This run uses the ASAP7 PDK with modified .lib files. The gates' delay, capacitance and power values were changed, so the results differ from those of the original ASAP7. The other PDK files (.lef, .gds, wire RC) are unchanged.

## src/rtl/tis_node_pkg.sv

```systemverilog
// ============================================================================
// Module      : tis_node_pkg
// Description : Shared types and field positions for the TIS-100 style node.
// Revision    : 1.0 - initial release
// ============================================================================
`default_nettype none

package tis_node_pkg;

    localparam int DATA_W  = 8;
    localparam int INSTR_W = 18;

    // Instruction fields, bit 0 is the MSB of the word
    localparam int OPC_HI = 0;
    localparam int OPC_LO = 3;
    localparam int SRC_HI = 4;
    localparam int SRC_LO = 6;
    localparam int DST_HI = 7;
    localparam int DST_LO = 9;
    localparam int IMM_HI = 10;
    localparam int IMM_LO = 17;

    typedef enum logic [3:0] {
        OP_MOV = 4'h0,
        OP_ADD = 4'h1,
        OP_SUB = 4'h2,
        OP_NEG = 4'h3,
        OP_SWP = 4'h4,
        OP_SAV = 4'h5,
        OP_JMP = 4'h6,
        OP_JEZ = 4'h7,
        OP_JNZ = 4'h8,
        OP_JGZ = 4'h9,
        OP_JLZ = 4'hA,
        OP_NOP = 4'hB
    } opcode_e;

    typedef enum logic [2:0] {
        SRC_IN0 = 3'd0,
        SRC_IN1 = 3'd1,
        SRC_IN2 = 3'd2,
        SRC_IN3 = 3'd3,
        SRC_ACC = 3'd4,
        SRC_NIL = 3'd5,
        SRC_IMM = 3'd6
    } src_e;

    typedef enum logic [2:0] {
        DST_OUT0 = 3'd0,
        DST_OUT1 = 3'd1,
        DST_OUT2 = 3'd2,
        DST_OUT3 = 3'd3,
        DST_ACC  = 3'd4,
        DST_NIL  = 3'd5
    } dst_e;

    typedef enum logic [1:0] {
        ALU_ADD = 2'd0,
        ALU_SUB = 2'd1,
        ALU_NEG = 2'd2
    } alu_op_e;

endpackage

`default_nettype wire

```

## src/rtl/tis_node_alu.sv

```systemverilog
// ============================================================================
// Module      : tis_node_alu
// Description : Combinational ADD/SUB/NEG on the 8-bit accumulator.
//               Saturating arithmetic when TIS_NODE_SAT_EN is defined,
//               modulo-256 wrap otherwise.
// Revision    : 1.0 - initial release
// ============================================================================
`default_nettype none

module tis_node_alu
    import tis_node_pkg::*;
(
    input  logic [DATA_W-1:0] acc,
    input  logic [DATA_W-1:0] operand,
    input  alu_op_e           op,
    output logic [DATA_W-1:0] result
);

`ifdef TIS_NODE_SAT_EN
    localparam logic [DATA_W-1:0] c_SAT_MAX = {1'b0, {(DATA_W-1){1'b1}}};
    localparam logic [DATA_W-1:0] c_SAT_MIN = {1'b1, {(DATA_W-1){1'b0}}};

    logic [DATA_W:0] w_full;

    always_comb begin
        case (op)
            ALU_ADD: w_full = {acc[DATA_W-1], acc} + {operand[DATA_W-1], operand};
            ALU_SUB: w_full = {acc[DATA_W-1], acc} - {operand[DATA_W-1], operand};
            default: w_full = {(DATA_W+1){1'b0}} - {acc[DATA_W-1], acc};
        endcase
        // Sign-extended top two bits disagree only on signed overflow
        if (w_full[DATA_W] != w_full[DATA_W-1]) begin
            result = w_full[DATA_W] ? c_SAT_MIN : c_SAT_MAX;
        end else begin
            result = w_full[DATA_W-1:0];
        end
    end
`else
    always_comb begin
        case (op)
            ALU_ADD: result = acc + operand;
            ALU_SUB: result = acc - operand;
            default: result = {DATA_W{1'b0}} - acc;
        endcase
    end
`endif

endmodule

`default_nettype wire

```

## src/rtl/tis_node_exec.sv

```systemverilog
// ============================================================================
// Module      : tis_node_exec
// Description : Single TIS-100 style execution node, one instruction per
//               clock. Optional macro TIS_NODE_SAT_EN selects saturating
//               ADD/SUB/NEG.
// Revision    : 1.0 - initial release
// ============================================================================
`default_nettype none

module tis_node_exec
    import tis_node_pkg::*;
#(
    parameter int          PROG_LEN = 16,
    parameter logic [7:0]  ACC_RST  = 8'h00
) (
    input  logic        clk,
    input  logic        rst_n,
    input  logic [0:7]  in0,
    input  logic [0:7]  in1,
    input  logic [0:7]  in2,
    input  logic [0:7]  in3,
    output logic [0:7]  out0,
    output logic [0:7]  out1,
    output logic [0:7]  out2,
    output logic [0:7]  out3,
    output logic [0:3]  out_wr,
    input  logic [0:17] instr,
    output logic [0:7]  addr_instr,
    output logic [0:7]  acc
);

    localparam logic [8:0] c_PROG_LEN = 9'(PROG_LEN);
    localparam logic [7:0] c_PC_LAST  = 8'(PROG_LEN - 1);

    logic [7:0]        r_pc_q,  w_pc_d;
    logic [DATA_W-1:0] r_acc_q, w_acc_d;
    logic [DATA_W-1:0] r_bak_q, w_bak_d;
    logic [DATA_W-1:0] r_out_q [4];
    logic [DATA_W-1:0] w_out_d [4];
    logic [0:3]        r_wr_q,  w_wr_d;

    logic [3:0]        w_opcode;
    logic [2:0]        w_src;
    logic [2:0]        w_dst;
    logic [7:0]        w_imm;
    logic [DATA_W-1:0] w_operand;
    logic [DATA_W-1:0] w_alu_res;
    alu_op_e           w_alu_op;
    logic              w_take;

    always_comb begin
        w_opcode = instr[OPC_HI:OPC_LO];
        w_src    = instr[SRC_HI:SRC_LO];
        w_dst    = instr[DST_HI:DST_LO];
        w_imm    = instr[IMM_HI:IMM_LO];

        case (w_src)
            SRC_IN0: w_operand = in0;
            SRC_IN1: w_operand = in1;
            SRC_IN2: w_operand = in2;
            SRC_IN3: w_operand = in3;
            SRC_ACC: w_operand = r_acc_q;
            SRC_IMM: w_operand = w_imm;
            default: w_operand = '0;
        endcase

        case (w_opcode)
            OP_SUB:  w_alu_op = ALU_SUB;
            OP_NEG:  w_alu_op = ALU_NEG;
            default: w_alu_op = ALU_ADD;
        endcase
    end

    tis_node_alu u_alu (
        .acc     (r_acc_q),
        .operand (w_operand),
        .op      (w_alu_op),
        .result  (w_alu_res)
    );

    always_comb begin
        w_acc_d = r_acc_q;
        w_bak_d = r_bak_q;
        w_out_d = r_out_q;
        w_wr_d  = '0;
        w_take  = 1'b0;

        case (w_opcode)
            OP_MOV: begin
                if (!w_dst[2]) begin
                    w_out_d[w_dst[1:0]] = w_operand;
                    w_wr_d[w_dst[1:0]]  = 1'b1;
                end else if (w_dst == DST_ACC) begin
                    w_acc_d = w_operand;
                end
            end
            OP_ADD, OP_SUB, OP_NEG: w_acc_d = w_alu_res;
            OP_SWP: begin
                w_acc_d = r_bak_q;
                w_bak_d = r_acc_q;
            end
            OP_SAV: w_bak_d = r_acc_q;
            OP_JMP: w_take  = 1'b1;
            OP_JEZ: w_take  = (r_acc_q == '0);
            OP_JNZ: w_take  = (r_acc_q != '0);
            OP_JGZ: w_take  = !r_acc_q[DATA_W-1] && (r_acc_q != '0);
            OP_JLZ: w_take  = r_acc_q[DATA_W-1];
            default: ;
        endcase

        // Out-of-range jump targets restart the program
        if (w_take) begin
            w_pc_d = ({1'b0, w_imm} >= c_PROG_LEN) ? 8'd0 : w_imm;
        end else begin
            w_pc_d = (r_pc_q == c_PC_LAST) ? 8'd0 : r_pc_q + 8'd1;
        end
    end

    always_ff @(posedge clk) begin
        if (!rst_n) begin
            r_pc_q  <= '0;
            r_acc_q <= ACC_RST;
            r_bak_q <= ACC_RST;
            r_out_q <= '{default: '0};
            r_wr_q  <= '0;
        end else begin
            r_pc_q  <= w_pc_d;
            r_acc_q <= w_acc_d;
            r_bak_q <= w_bak_d;
            r_out_q <= w_out_d;
            r_wr_q  <= w_wr_d;
        end
    end

    assign out0       = r_out_q[0];
    assign out1       = r_out_q[1];
    assign out2       = r_out_q[2];
    assign out3       = r_out_q[3];
    assign out_wr     = r_wr_q;
    assign addr_instr = r_pc_q;
    assign acc        = r_acc_q;

endmodule

`default_nettype wire

```

## config.mk

```make
export PLATFORM = asap7
export DESIGN_NAME = tis_node_exec
export DESIGN_NICKNAME = d
export VERILOG_FILES = /design/src/rtl/tis_node_pkg.sv /design/src/rtl/tis_node_alu.sv /design/src/rtl/tis_node_exec.sv
export SDC_FILE = /design/constraint.sdc
export NUM_CORES = 1
export LEC_CHECK = 0
export ABC_AREA = 1
export BUFFER_PORTS_ARGS = -buffer_cell BUFx2_ASAP7_75t_R
export CORE_UTILIZATION = 30
export CORNER = TC
export CTS_BUF_LIST = BUFx8_ASAP7_75t_R BUFx16f_ASAP7_75t_R
export DETAILED_ROUTE_END_ITERATION = 7
export PLACE_DENSITY = 0.52
export SLEW_MARGIN = 15
export SYNTH_ARGS = -nofsm -noshare
export SYNTH_HDL_FRONTEND = slang
export SYNTH_SLANG_ARGS = --single-unit
export TC_NLDM_LIB_FILES = /design/modified/asap7sc7p5t_AO_RVT_TT_nldm_211120.lib /design/modified/asap7sc7p5t_INVBUF_RVT_TT_nldm_220122.lib /design/modified/asap7sc7p5t_OA_RVT_TT_nldm_211120.lib /design/modified/asap7sc7p5t_SIMPLE_RVT_TT_nldm_211120.lib /design/modified/asap7sc7p5t_SEQ_RVT_TT_nldm_220123.lib
```

## constraint.sdc

```tcl
# times in ps, capacitances in fF
create_clock -name clk -period 825 [get_ports clk]
set_input_delay 165 -clock clk [delete_from_list [all_inputs] [get_ports clk]]
set_output_delay 165 -clock clk [all_outputs]
set_load 5 [all_outputs]
```

## asap7_excerpts/config.mk

```make
# From asap7/config.mk (excerpt)
# The design's config.mk overrides what is set with ?=.
export DONT_USE_CELLS          = *x1p*_ASAP7* *xp*_ASAP7*
export DONT_USE_CELLS          += SDF* ICG*
export PLACE_DENSITY ?= 0.60
export MIN_ROUTING_LAYER       ?= M2
export MIN_CLK_ROUTING_LAYER   ?= M4
export MAX_ROUTING_LAYER       ?= M7
```

## asap7_excerpts/tech.lef

```lef
# From asap7/lef/asap7_tech_1x_201209.lef (excerpt)
LAYER M2
  TYPE ROUTING ;
  DIRECTION HORIZONTAL ;
  WIDTH 0.018 ;
  PITCH 0.045 0.036 ;
END M2
LAYER M3
  TYPE ROUTING ;
  DIRECTION VERTICAL ;
  PITCH 0.036 ;
  WIDTH 0.018 ;
END M3
LAYER M4
  TYPE ROUTING ;
  DIRECTION HORIZONTAL ;
  PITCH 0.048 ;
  WIDTH 0.024 ;
END M4
LAYER M5
  TYPE ROUTING ;
  DIRECTION VERTICAL ;
  PITCH 0.048 ;
  WIDTH 0.024 ;
END M5
LAYER M6
  TYPE ROUTING ;
  DIRECTION HORIZONTAL ;
  PITCH 0.064 ;
  WIDTH 0.032 ;
END M6
LAYER M7
  TYPE ROUTING ;
  DIRECTION VERTICAL ;
  PITCH 0.064 ;
  WIDTH 0.032 ;
  TYPE ROUTING ;
  DIRECTION VERTICAL ;
END M7
# From asap7/lef/asap7sc7p5t_28_R_1x_220121a.lef (excerpt)
SITE asap7sc7p5t
  CLASS CORE ;
  SIZE 0.054 BY 0.270 ;
END asap7sc7p5t
```

## asap7_excerpts/setRC.tcl

```tcl
# From asap7/setRC.tcl (excerpt)
# Resistance in kohm and capacitance in fF, per um of wire. Final timing uses extracted values instead.
set_layer_rc -layer M2 -resistance 4.62311E-02 -capacitance 1.84542E-01
set_layer_rc -layer M3 -resistance 3.63251E-02 -capacitance 1.53955E-01
set_layer_rc -layer M4 -resistance 2.03083E-02 -capacitance 1.89434E-01
set_layer_rc -layer M5 -resistance 1.93005E-02 -capacitance 1.71593E-01
set_layer_rc -layer M6 -resistance 1.18619E-02 -capacitance 1.76146E-01
set_layer_rc -layer M7 -resistance 1.25311E-02 -capacitance 1.47030E-01
set_wire_rc -signal -resistance 3.23151E-02 -capacitance 1.73323E-01
set_wire_rc -clock -resistance 5.13971E-02 -capacitance 1.44549E-01
```

## asap7_excerpts/modified/cells.lib

```liberty
/* modified .lib (not the original values) */
/* Excerpt of the modified library that the flow read. It holds, for a selection of cell families,
   the type with the most instances after synthesis. It also covers part of the worst setup path
   after layout. Some of that path's arcs have their delay table, with only the index points near
   the path's slews and loads. Of an arc's conditions, only those that set its delay on the path are
   kept. The other tables are samples, cut to their first index points. All files have the units and
   conditions of the first. Everything else is left out. */
/* /design/modified/asap7sc7p5t_AO_RVT_TT_nldm_211120.lib (modified) */
library (asap7sc7p5t_AO_RVT_TT_nldm_211120) {
  delay_model : table_lookup;
  capacitive_load_unit (1,ff);
  leakage_power_unit : "1pW";
  time_unit : "1ps";
  voltage_unit : "1V";
  nom_voltage : 0.7;
  lu_table_template (delay_template_7x7_x1) {
    variable_1 : input_net_transition;
    variable_2 : total_output_net_capacitance;
  }
  power_lut_template (power_template_7x7_x1) {
    variable_1 : input_transition_time;
    variable_2 : total_output_net_capacitance;
  }
  cell (AO21x1_ASAP7_75t_R) {
    area : 0.08748;
    leakage_power () {
      value : 118.906;
    }
    pin (Y) {
      direction : output;
      function : "(A1 * A2) + (B)";
      timing () {
        related_pin : "A1";
        timing_sense : positive_unate;
        timing_type : combinational;
        cell_fall (delay_template_7x7_x1) {
          index_1 ("10, 20, 40");
          index_2 ("0.72, 1.44");
          values ( \
            "17.7815, 20.3366", \
            "20.5189, 23.064", \
            "25.1325, 27.7643" \
          );
        }
      }
      internal_power () {
        related_pin : "B";
        when : "(!A1 * !A2)";
        rise_power (power_template_7x7_x1) {
          index_1 ("5, 10");
          index_2 ("0.72, 1.44");
          values ( \
            "0.166769, 0.173458", \
            "0.159905, 0.166216" \
          );
        }
      }
    }
    pin (A1) {
      direction : input;
      capacitance : 0.422579;
    }
    pin (A2) {
      direction : input;
      capacitance : 0.433215;
    }
    pin (B) {
      direction : input;
      capacitance : 0.43376;
    }
  }
}
/* /design/modified/asap7sc7p5t_INVBUF_RVT_TT_nldm_220122.lib (modified) */
library (asap7sc7p5t_INVBUF_RVT_TT_nldm_211120) {
  lu_table_template (delay_template_7x7_x1) {
    variable_1 : input_net_transition;
    variable_2 : total_output_net_capacitance;
  }
  power_lut_template (power_template_7x7_x1) {
    variable_1 : input_transition_time;
    variable_2 : total_output_net_capacitance;
  }
  cell (BUFx2_ASAP7_75t_R) {
    area : 0.0729;
    leakage_power () {
      value : 182.811;
    }
    pin (Y) {
      direction : output;
      function : "A";
      timing () {
        related_pin : "A";
        timing_sense : positive_unate;
        timing_type : combinational;
        cell_fall (delay_template_7x7_x1) {
          index_1 ("5, 10, 20");
          index_2 ("2.88, 5.76");
          values ( \
            "21.7329, 27.0483", \
            "23.4569, 28.773", \
            "27.0873, 32.3357" \
          );
        }
      }
    }
    pin (A) {
      direction : input;
      capacitance : 0.512908;
    }
  }
  cell (INVx1_ASAP7_75t_R) {
    area : 0.04374;
    leakage_power () {
      value : 59.3442;
    }
    pin (Y) {
      direction : output;
      function : "!A";
      timing () {
        related_pin : "A";
        timing_sense : negative_unate;
        timing_type : combinational;
        cell_rise (delay_template_7x7_x1) {
          index_1 ("20, 40, 80");
          index_2 ("1.44, 2.88, 5.76");
          values ( \
            "11.7568, 16.2967, 24.9923", \
            "15.9379, 21.7418, 30.7707", \
            "21.6549, 29.8303, 41.8261" \
          );
        }
      }
      internal_power () {
        related_pin : "A";
        rise_power (power_template_7x7_x1) {
          index_1 ("5, 10");
          index_2 ("0.72, 1.44, 2.88");
          values ( \
            "0.171422, 0.175907, 0.178937", \
            "0.163894, 0.168126, 0.169421" \
          );
        }
      }
    }
    pin (A) {
      direction : input;
      capacitance : 0.588932;
    }
  }
}
/* /design/modified/asap7sc7p5t_OA_RVT_TT_nldm_211120.lib (modified) */
library (asap7sc7p5t_OA_RVT_TT_nldm_211120) {
  lu_table_template (delay_template_7x7_x1) {
    variable_1 : input_net_transition;
    variable_2 : total_output_net_capacitance;
  }
  cell (OA211x2_ASAP7_75t_R) {
    area : 0.11664;
    pin (Y) {
      direction : output;
      function : "(A1 * B * C) + (A2 * B * C)";
      timing () {
        related_pin : "B";
        timing_sense : positive_unate;
        timing_type : combinational;
        when : "(A1 * A2 * C)";
        cell_fall (delay_template_7x7_x1) {
          index_1 ("5, 10");
          index_2 ("1.44, 2.88");
          values ( \
            "22.8085, 25.4144", \
            "23.943, 26.5708" \
          );
        }
      }
    }
    pin (A1) {
      direction : input;
      capacitance : 0.414878;
    }
    pin (A2) {
      direction : input;
      capacitance : 0.439372;
    }
    pin (B) {
      direction : input;
      capacitance : 0.33474;
    }
    pin (C) {
      direction : input;
      capacitance : 0.343786;
    }
  }
  cell (OAI21x1_ASAP7_75t_R) {
    area : 0.11664;
    leakage_power () {
      value : 142.887;
    }
    pin (Y) {
      direction : output;
      function : "(!A1 * !A2) + (!B)";
    }
    pin (A1) {
      direction : input;
      capacitance : 0.94554;
    }
    pin (A2) {
      direction : input;
      capacitance : 0.809622;
    }
    pin (B) {
      direction : input;
      capacitance : 1.06309;
    }
  }
}
/* /design/modified/asap7sc7p5t_SIMPLE_RVT_TT_nldm_211120.lib (modified) */
library (asap7sc7p5t_SIMPLE_RVT_TT_nldm_211120) {
  lu_table_template (delay_template_7x7_x1) {
    variable_1 : input_net_transition;
    variable_2 : total_output_net_capacitance;
  }
  cell (AND3x1_ASAP7_75t_R) {
    area : 0.08748;
    leakage_power () {
      value : 150.132;
    }
    pin (Y) {
      direction : output;
      function : "(A * B * C)";
      timing () {
        related_pin : "C";
        timing_sense : positive_unate;
        timing_type : combinational;
        cell_rise (delay_template_7x7_x1) {
          index_1 ("20, 40, 80");
          index_2 ("1.44, 2.88, 5.76");
          values ( \
            "22.3262, 27.1604, 36.0164", \
            "24.5714, 29.4781, 38.3769", \
            "27.9649, 32.9629, 42.0431" \
          );
        }
      }
    }
    pin (A) {
      direction : input;
      capacitance : 0.489497;
    }
    pin (B) {
      direction : input;
      capacitance : 0.459002;
    }
    pin (C) {
      direction : input;
      capacitance : 0.458401;
    }
  }
  cell (FAx1_ASAP7_75t_R) {
    area : 0.20412;
    leakage_power () {
      value : 263.114;
    }
    pin (CON) {
      direction : output;
      function : "(!A * !B) + (!A * !CI) + (!B * !CI)";
      timing () {
        related_pin : "CI";
        timing_sense : negative_unate;
        timing_type : combinational;
        when : "(!A * B)";
        cell_rise (delay_template_7x7_x1) {
          index_1 ("10, 20");
          index_2 ("0.72, 1.44, 2.88");
          values ( \
            "22.2803, 28.7241, 41.412", \
            "25.6302, 32.1709, 44.8414" \
          );
        }
      }
    }
    pin (SN) {
      direction : output;
      function : "(A * B * !CI) + (A * !B * CI) + (!A * B * CI) + (!A * !B * !CI)";
    }
    pin (A) {
      direction : input;
      capacitance : 1.38849;
    }
    pin (B) {
      direction : input;
      capacitance : 1.5175;
    }
    pin (CI) {
      direction : input;
      capacitance : 1.13579;
    }
  }
  cell (NAND2x1_ASAP7_75t_R) {
    area : 0.08748;
    leakage_power () {
      value : 91.2355;
    }
    pin (Y) {
      direction : output;
      function : "(!A) + (!B)";
      timing () {
        related_pin : "A";
        timing_sense : negative_unate;
        timing_type : combinational;
        cell_rise (delay_template_7x7_x1) {
          index_1 ("20, 40");
          index_2 ("0.72, 1.44");
          values ( \
            "15.9082, 18.942", \
            "21.5448, 25.5735" \
          );
        }
      }
    }
    pin (A) {
      direction : input;
      capacitance : 0.762441;
    }
    pin (B) {
      direction : input;
      capacitance : 0.762555;
    }
  }
  cell (NOR2x1_ASAP7_75t_R) {
    area : 0.08748;
    leakage_power () {
      value : 65.6502;
    }
    pin (Y) {
      direction : output;
      function : "(!A * !B)";
      timing () {
        related_pin : "A";
        timing_sense : negative_unate;
        timing_type : combinational;
        cell_rise (delay_template_7x7_x1) {
          index_1 ("5, 10");
          index_2 ("0.72, 1.44");
          values ( \
            "8.83134, 11.501", \
            "10.2621, 12.9529" \
          );
        }
      }
    }
    pin (A) {
      direction : input;
      capacitance : 0.841142;
    }
    pin (B) {
      direction : input;
      capacitance : 0.854431;
    }
  }
  cell (OR3x1_ASAP7_75t_R) {
    area : 0.08748;
    leakage_power () {
      value : 97.7986;
    }
    pin (Y) {
      direction : output;
      function : "(A) + (B) + (C)";
      timing () {
        related_pin : "A";
        timing_sense : positive_unate;
        timing_type : combinational;
        cell_rise (delay_template_7x7_x1) {
          index_1 ("5, 10, 20");
          index_2 ("0.72, 1.44, 2.88");
          values ( \
            "8.7811, 10.8009, 14.6393", \
            "9.88706, 11.903, 15.7475", \
            "11.7846, 13.8054, 17.6541" \
          );
        }
      }
    }
    pin (A) {
      direction : input;
      capacitance : 0.425886;
    }
    pin (B) {
      direction : input;
      capacitance : 0.398205;
    }
    pin (C) {
      direction : input;
      capacitance : 0.398411;
    }
  }
  cell (XOR2x2_ASAP7_75t_R) {
    area : 0.16038;
    leakage_power () {
      value : 346.978;
    }
    pin (Y) {
      direction : output;
      function : "(A * !B) + (!A * B)";
      timing () {
        related_pin : "A";
        timing_sense : negative_unate;
        timing_type : combinational;
        when : "B";
        cell_fall (delay_template_7x7_x1) {
          index_1 ("20, 40");
          index_2 ("1.44, 2.88, 5.76");
          values ( \
            "27.4474, 30.1408, 34.7888", \
            "31.0012, 33.6879, 38.3675" \
          );
        }
      }
    }
    pin (A) {
      direction : input;
      capacitance : 0.755086;
    }
    pin (B) {
      direction : input;
      capacitance : 0.797065;
    }
  }
}
/* /design/modified/asap7sc7p5t_SEQ_RVT_TT_nldm_220123.lib (modified) */
library (asap7sc7p5t_SEQ_RVT_TT_nldm_220123) {
  lu_table_template (delay_template_7x7) {
    variable_1 : input_net_transition;
    variable_2 : total_output_net_capacitance;
  }
  power_lut_template (passive_power_template_7x1) {
    variable_1 : input_transition_time;
  }
  cell (DFFHQNx1_ASAP7_75t_R) {
    area : 0.2916;
    leakage_power () {
      value : 238.926;
    }
    pin (QN) {
      direction : output;
      function : "IQN";
      timing () {
        related_pin : "CLK";
        timing_sense : non_unate;
        timing_type : rising_edge;
        cell_rise (delay_template_7x7) {
          index_1 ("5, 10");
          index_2 ("0.72, 1.44, 2.88");
          values ( \
            "40.7905, 45.0299, 51.9346", \
            "42.2918, 46.536, 53.4422" \
          );
        }
      }
    }
    pin (CLK) {
      direction : input;
      capacitance : 0.356052;
      internal_power () {
        when : "(!D * !QN)";
        fall_power (passive_power_template_7x1) {
          index_1 ("5, 10");
          values ( \
            "0.860756, 0.855608" \
          );
        }
      }
    }
    pin (D) {
      direction : input;
      capacitance : 0.419117;
    }
    ff (IQN,IQNN) {
      clocked_on : "CLK";
      next_state : "!D";
    }
  }
}
```

# results with the modified .lib
* Use of the excerpt's cells after synthesis
** Cells by type
- INVx1 :: count 153, area of all instances 6.692 sq um
- AO21x1 :: count 85, area of all instances 7.436 sq um
- DFFHQNx1 :: count 60, area of all instances 17.496 sq um
- OAI21x1 :: count 36, area of all instances 4.199 sq um
- OR3x1 :: count 24, area of all instances 2.100 sq um
- AND3x1 :: count 22, area of all instances 1.925 sq um
- BUFx2 :: count 19, area of all instances 1.385 sq um
- NAND2x1 :: count 12, area of all instances 1.050 sq um
- NOR2x1 :: count 12, area of all instances 1.050 sq um
- OA211x2 :: count 8, area of all instances 0.933 sq um
- XOR2x2 :: count 5, area of all instances 0.802 sq um
- FAx1 :: count 2, area of all instances 0.408 sq um
- types not in the excerpt (24) :: count 125, area of all instances 14.901 sq um
- total :: count 563, area of all instances 60.376 sq um

* Slew, load and delay along the final worst setup path
Loads are pin plus wire capacitance. Wire resistance can move a delay away from a plain table lookup.
** Launch
- Kind :: input to register
- Arrival at the input port :: 165.0 ps
** Arc by arc
- BUFx2 :: pins A to Y, transitions fall to fall, input wire delay 0.1 ps, input transition 0.2 ps, fanout 8, output load 5.17 fF, arc delay 23.6 ps
- INVx1 :: pins A to Y, transitions fall to rise, input wire delay 1.5 ps, input transition 24.1 ps, fanout 6, output load 3.53 fF, arc delay 19.3 ps
- AND3x1 :: pins C to Y, transitions rise to rise, input wire delay 0.3 ps, input transition 27.9 ps, fanout 5, output load 5.04 fF, arc delay 34.2 ps
- INVx1 :: pins A to Y, transitions rise to fall, input wire delay 1.1 ps, input transition 38.9 ps, fanout 7, output load 6.35 fF, arc delay 28.0 ps
- NAND2x1 :: pins A to Y, transitions fall to rise, input wire delay 0.4 ps, input transition 38.8 ps, fanout 1, output load 0.74 fF, arc delay 21.3 ps
- XOR2x2 :: pins A to Y, transitions rise to fall, input wire delay 0.1 ps, input transition 20.7 ps, fanout 1, output load 1.63 fF, arc delay 27.9 ps
- FAx1 :: pins B to CON, transitions fall to rise, input wire delay 0.1 ps, input transition 11.4 ps, fanout 2, output load 1.19 fF, arc delay 29.2 ps
- INVx1 :: pins A to Y, transitions rise to fall, input wire delay 0.0 ps, input transition 46.8 ps, fanout 2, output load 2.14 fF, arc delay 17.1 ps
- FAx1 :: pins CI to CON, transitions fall to rise, input wire delay 0.2 ps, input transition 20.0 ps, fanout 2, output load 1.41 fF, arc delay 31.9 ps
- FAx1 :: pins CON to SN, transitions rise to fall, input wire delay 0.0 ps, input transition 50.6 ps, fanout 1, output load 0.56 fF, arc delay 20.6 ps
- AO21x1 :: pins A1 to Y, transitions fall to fall, input wire delay 0.0 ps, input transition 28.7 ps, fanout 1, output load 0.67 fF, arc delay 22.3 ps
- OA211x2 :: pins B to Y, transitions fall to fall, input wire delay 0.1 ps, input transition 8.8 ps, fanout 1, output load 0.90 fF, arc delay 22.7 ps
- AOI21x1 :: pins A2 to Y, transitions fall to rise, input wire delay 0.1 ps, input transition 8.8 ps, fanout 1, output load 0.55 fF, arc delay 8.9 ps
** End of the path
- Arrival time :: 475.9 ps
- Data required time :: 865.8 ps
- Slack :: 389.8 ps

# results with the modified .lib
==> qor_table.md <==
| Item | This run |
| --- | --- |
| Outcome | finished, final reports clean |
| Vias per cell | 6.41 |
| Number of synthesis warnings | 1 |
| Synthesized area per cell | 0.107 um^2 |
| Average wire length per cell after detail routing | 1.99 um |
| Number of setup violations in the final report | 0 |
| Worst reg-to-reg setup slack | 495 ps |
| Final Max Slew Viols | 0 |
| Flip-flop and latch count after synthesis | 60 |
| Worst Max-Slew Pin Slew | 196 ps |
| Congestion Overflow GR | 0 |
| First-pass iteration count of the detailed router | 3 |
| Clock insertion delay at the later pin of the skew report | 52 ps |
| Area fraction in compound gates after synthesis | 0.360 |
| Core Box Area | 199 um^2 |
| Number of instances on the worst hold path | 1 |
| Maximum fanout along the worst path | 8 |
| Via count of the first global-routing pass | 4,688 |
| Slew margin rel. | 0.388 |
| Area share of the largest cell type after synthesis | 0.290 |
| Row Count | 52 |
| Post-synthesis instance area | 60.4 um^2 |
| Max Cap Violations | 0 |
| Leading post-synthesis cells by cell area | DFFHQNx1 29%, AO21x1 12%, INVx1 11% |
| Count of clock tree sinks | 60 |
| DRC violations left | 0 |
| First DRT Iteration DRCs | 61 |
| Maximum number of pins on one net before global-route repair | 40 |
| Worst endpoint required time | 866 ps |
| Synthesized instance count | 563 |
| Register area share after synthesis | 0.290 |
| Most used cells in the layout excluding fill and tap cells | 155 x INVx1, 103 x BUFx2, 85 x AO21x1 |
| Switching power | 0.0717 mW |
| First-pass GRT wire length | 2400 um |
| Leakage power | 71.4 nW |
| Endpoint with the worst hold slack | r_bak_q[2]$_SDFFE_PN0P_ |
| Critical path's top delay family | buffers and inverters |
| Final ANT Viol Nets | 0 |
| IO Port Bufs | 103 |
| Startpoint type of the worst setup path | input port |
| Xor-xnor portion of the synthesized cell area | 0.0217 |
| Largest voltage drop on the vdd net | 1.04 mV |
| R2r worst-path depth | 10 |
| Syn nets | 617 |
| Die height | 16.2 um |
| Number of H-tree branching levels | 3 |
| Detail Placement HPWL | 1210 um |
| Starting utilization of the core area | 0.304 |
| Switching portion of total power | 0.238 |
| GRT Util Overall | 0.0705 |
| Top Ports | 104 |
| Path type of the worst setup path | input port to register |
| Kind of path behind the tightest hold check | register to register |
| Logic pwr share | 0.261 |
| Amount of wire on M4 after detailed routing | 130 um |
| Sequential power share | 0.459 |
| Area share of fa/ha/maj cells after synthesis | 0.00676 |
| Worst hold path startpoint | r_bak_q[2]$_SDFFE_PN0P_ |
| Wire length on M3 | 710 um |
| Hold buffer count at CTS | 0 |
| Crit end category | register |
| Most frequent cell on the critical path | INVx1 |
| Final design area excluding fillers | 70.8 um^2 |
| Nets | 707 |
| Clock transition time at the flip-flop clock pins of the worst setup and hold paths | 14 ps |
| Clock Skews | 3.24 ps |
| Share of power burned in the clock network | 0.280 |
| Post-route fraction of the period consumed by the critical path | 0.527 |
| Cts repair resizes | 0 |
| Number of buffer and inverter instances along the worst setup path | 4 |
| Library cell with the largest summed area after synthesis | DFFHQNx1 |
| Total clock buffers created by CTS | 9 |
| Synthesis-to-finish area growth | 17.3% |
| Unrepaired setup endpoints after global routing | no |
| Most common flop cell mapped by yosys | DFFHQNx1 |
| Worst flop-to-flop path startpoint | acc[7]$_SDFFE_PN0P_ |
| Highest-delay cell along the critical path | FAx1 |
| Setup fix buffers added after clock tree synthesis | 0 |
| Launching instance or port of the critical path | instr[3] |
| Count of endpoints failing hold in the final timing report | 0 |
| Total negative slack | 0 ps |
| Asr flop ratio synth | 0 |
| Reg-to-reg critical path endpoint | acc[5]$_SDFFE_PN0P_ |
| Commonest non-fill, non-tap cell in the layout | INVx1 |
| Post-synthesis simple-gate area fraction | 0.174 |
| Die area | 262 um^2 |
| Clock period minus worst slack | 435 ps |
| Number of antenna cells inserted | 0 |
| Max Freq | 2300 MHz |
| Max Buffers Root-to-Sink | 2 |
| Arrival @ worst endpoint | 476 ps |
| Total number of vias | 4,887 |
| Cell area power density | 4260 nW/um^2 |
| Critical Path Max Stage Delay | 52 ps |
| Cell-by-cell listing of the critical path | BUFx2 -> INVx1 -> AND3x1 -> INVx1 -> NAND2x1 -> XOR2x2 -> FAx1 -> INVx1 -> FAx1 -> AO21x1 -> OA211x2 -> AOI21x1 |
| Combinational family with the most area after synthesis | compound AO/OA/AOI/OAI gates |
| Width of the die | 16.2 um |
| Fraction of layout instances using a drive strength above 1 | 0.277 |
| Buffer type at the clock tree root | BUFx8 |
| Internal power | 0.230 mW |
| Wl on M2 | 624 um |
| TritonCTS clock tree | built |
| RePlAce Congestion | 0.567 |
| Overall routed net length | 1520 um |
| Placed cell areas | 68.9 um^2 |
| Number of distinct standard cells referenced by the synthesized netlist | 36 |
==> flip-flops by register name, summed over array words and instances, names as in the netlist <==
name        flops
r_bak_q         8
out1            8
out_wr          4
out2            8
out3            8
acc             8
out0            8
addr_instr      8
==> power groups by stage <==
stage | sequential, mW | clock [mW] | combinational, mW
final | 0.138 | 0.0843 | 0.0788
after global routing | 0.139 | 0.0878 | 0.0829
after CTS | 0.138 | 0.0850 | 0.0792
after detailed placement | 0.142 | 0 | 0.0790
after global placement | 0.142 | 0 | 0.0785
after floorplan | 0.141 | 0 | 0.0665
==> cells by family after synthesis <==
group	Yosys count
fa+ha+maj	2
xor+xnor	8
flops	60
compound gates	203
buf+inv	180
simple gates	110
==> cells in the mapped netlist (3+ instances only) <==
cell type  count
NAND2x2        3
OA21x2        16
AO22x1         3
OAI22x1       15
AND2x2        15
NOR2x2         3
OR4x1          3
AO21x1        85
AND3x1        22
AOI21x1       31
NAND2x1       12
XOR2x2         5
OR2x2          6
INVx1        153
OA211x2        8
NOR2x1        12
AOI22x1        5
AND4x1         5
BUFx2         19
OR3x1         24
OAI21x1       36
INVx2          3
BUFx6f         4
DFFHQNx1      60
==> metrics by stage <==
step	hold slack (ps)	setup slack (ps)	std cells	power, mW	utilization
2_1_floorplan	40.5	370	563	0.207	-
3_3_place_gp	41.9	340	746	0.221	0.347
3_5_place_dp	42.3	333	746	0.221	0.347
4_1_cts	42.8	392	762	0.303	0.357
5_1_grt	43.6	377	762	0.309	0.357
6_report	42.6	390	762	0.302	0.357
==> worst max-delay path by stage <==
stage                                endpoint  slack [ps]  cells past startpoint
after global routing      acc[5]$_SDFFE_PN0P_         377                     13
after global placement    acc[5]$_SDFFE_PN0P_         340                     13
final                     acc[5]$_SDFFE_PN0P_         390                     12
after floorplan           acc[5]$_SDFFE_PN0P_         370                     14
after CTS                 acc[5]$_SDFFE_PN0P_         392                     13
after detailed placement  acc[5]$_SDFFE_PN0P_         333                     13
==> metal layers <==
metal / vias to the layer above / share of wire / GRT usage
M1: 1990 / - / -
M2: 2582 / 0.41 / 0.162
M6: 0 / 0 / 0
M3: 262 / 0.47 / 0.136
M5: 0 / 0.032 / 0.0209
M7: - / 0 / 0
M4: 53 / 0.086 / 0.0241
==> final cells by class <==
cell class                      count  area (um^2)
Fill cell                        1065          128
Multi-Input combinational cell    323         34.0
Sequential cell                    60         17.5
Timing Repair Buffer              103         7.51
Inverter                          156         6.87
Tap cell                          104         3.03
Clock buffer                        9         1.57
Clock inverter                      7        0.408
(Power assumes the default switching activity.)
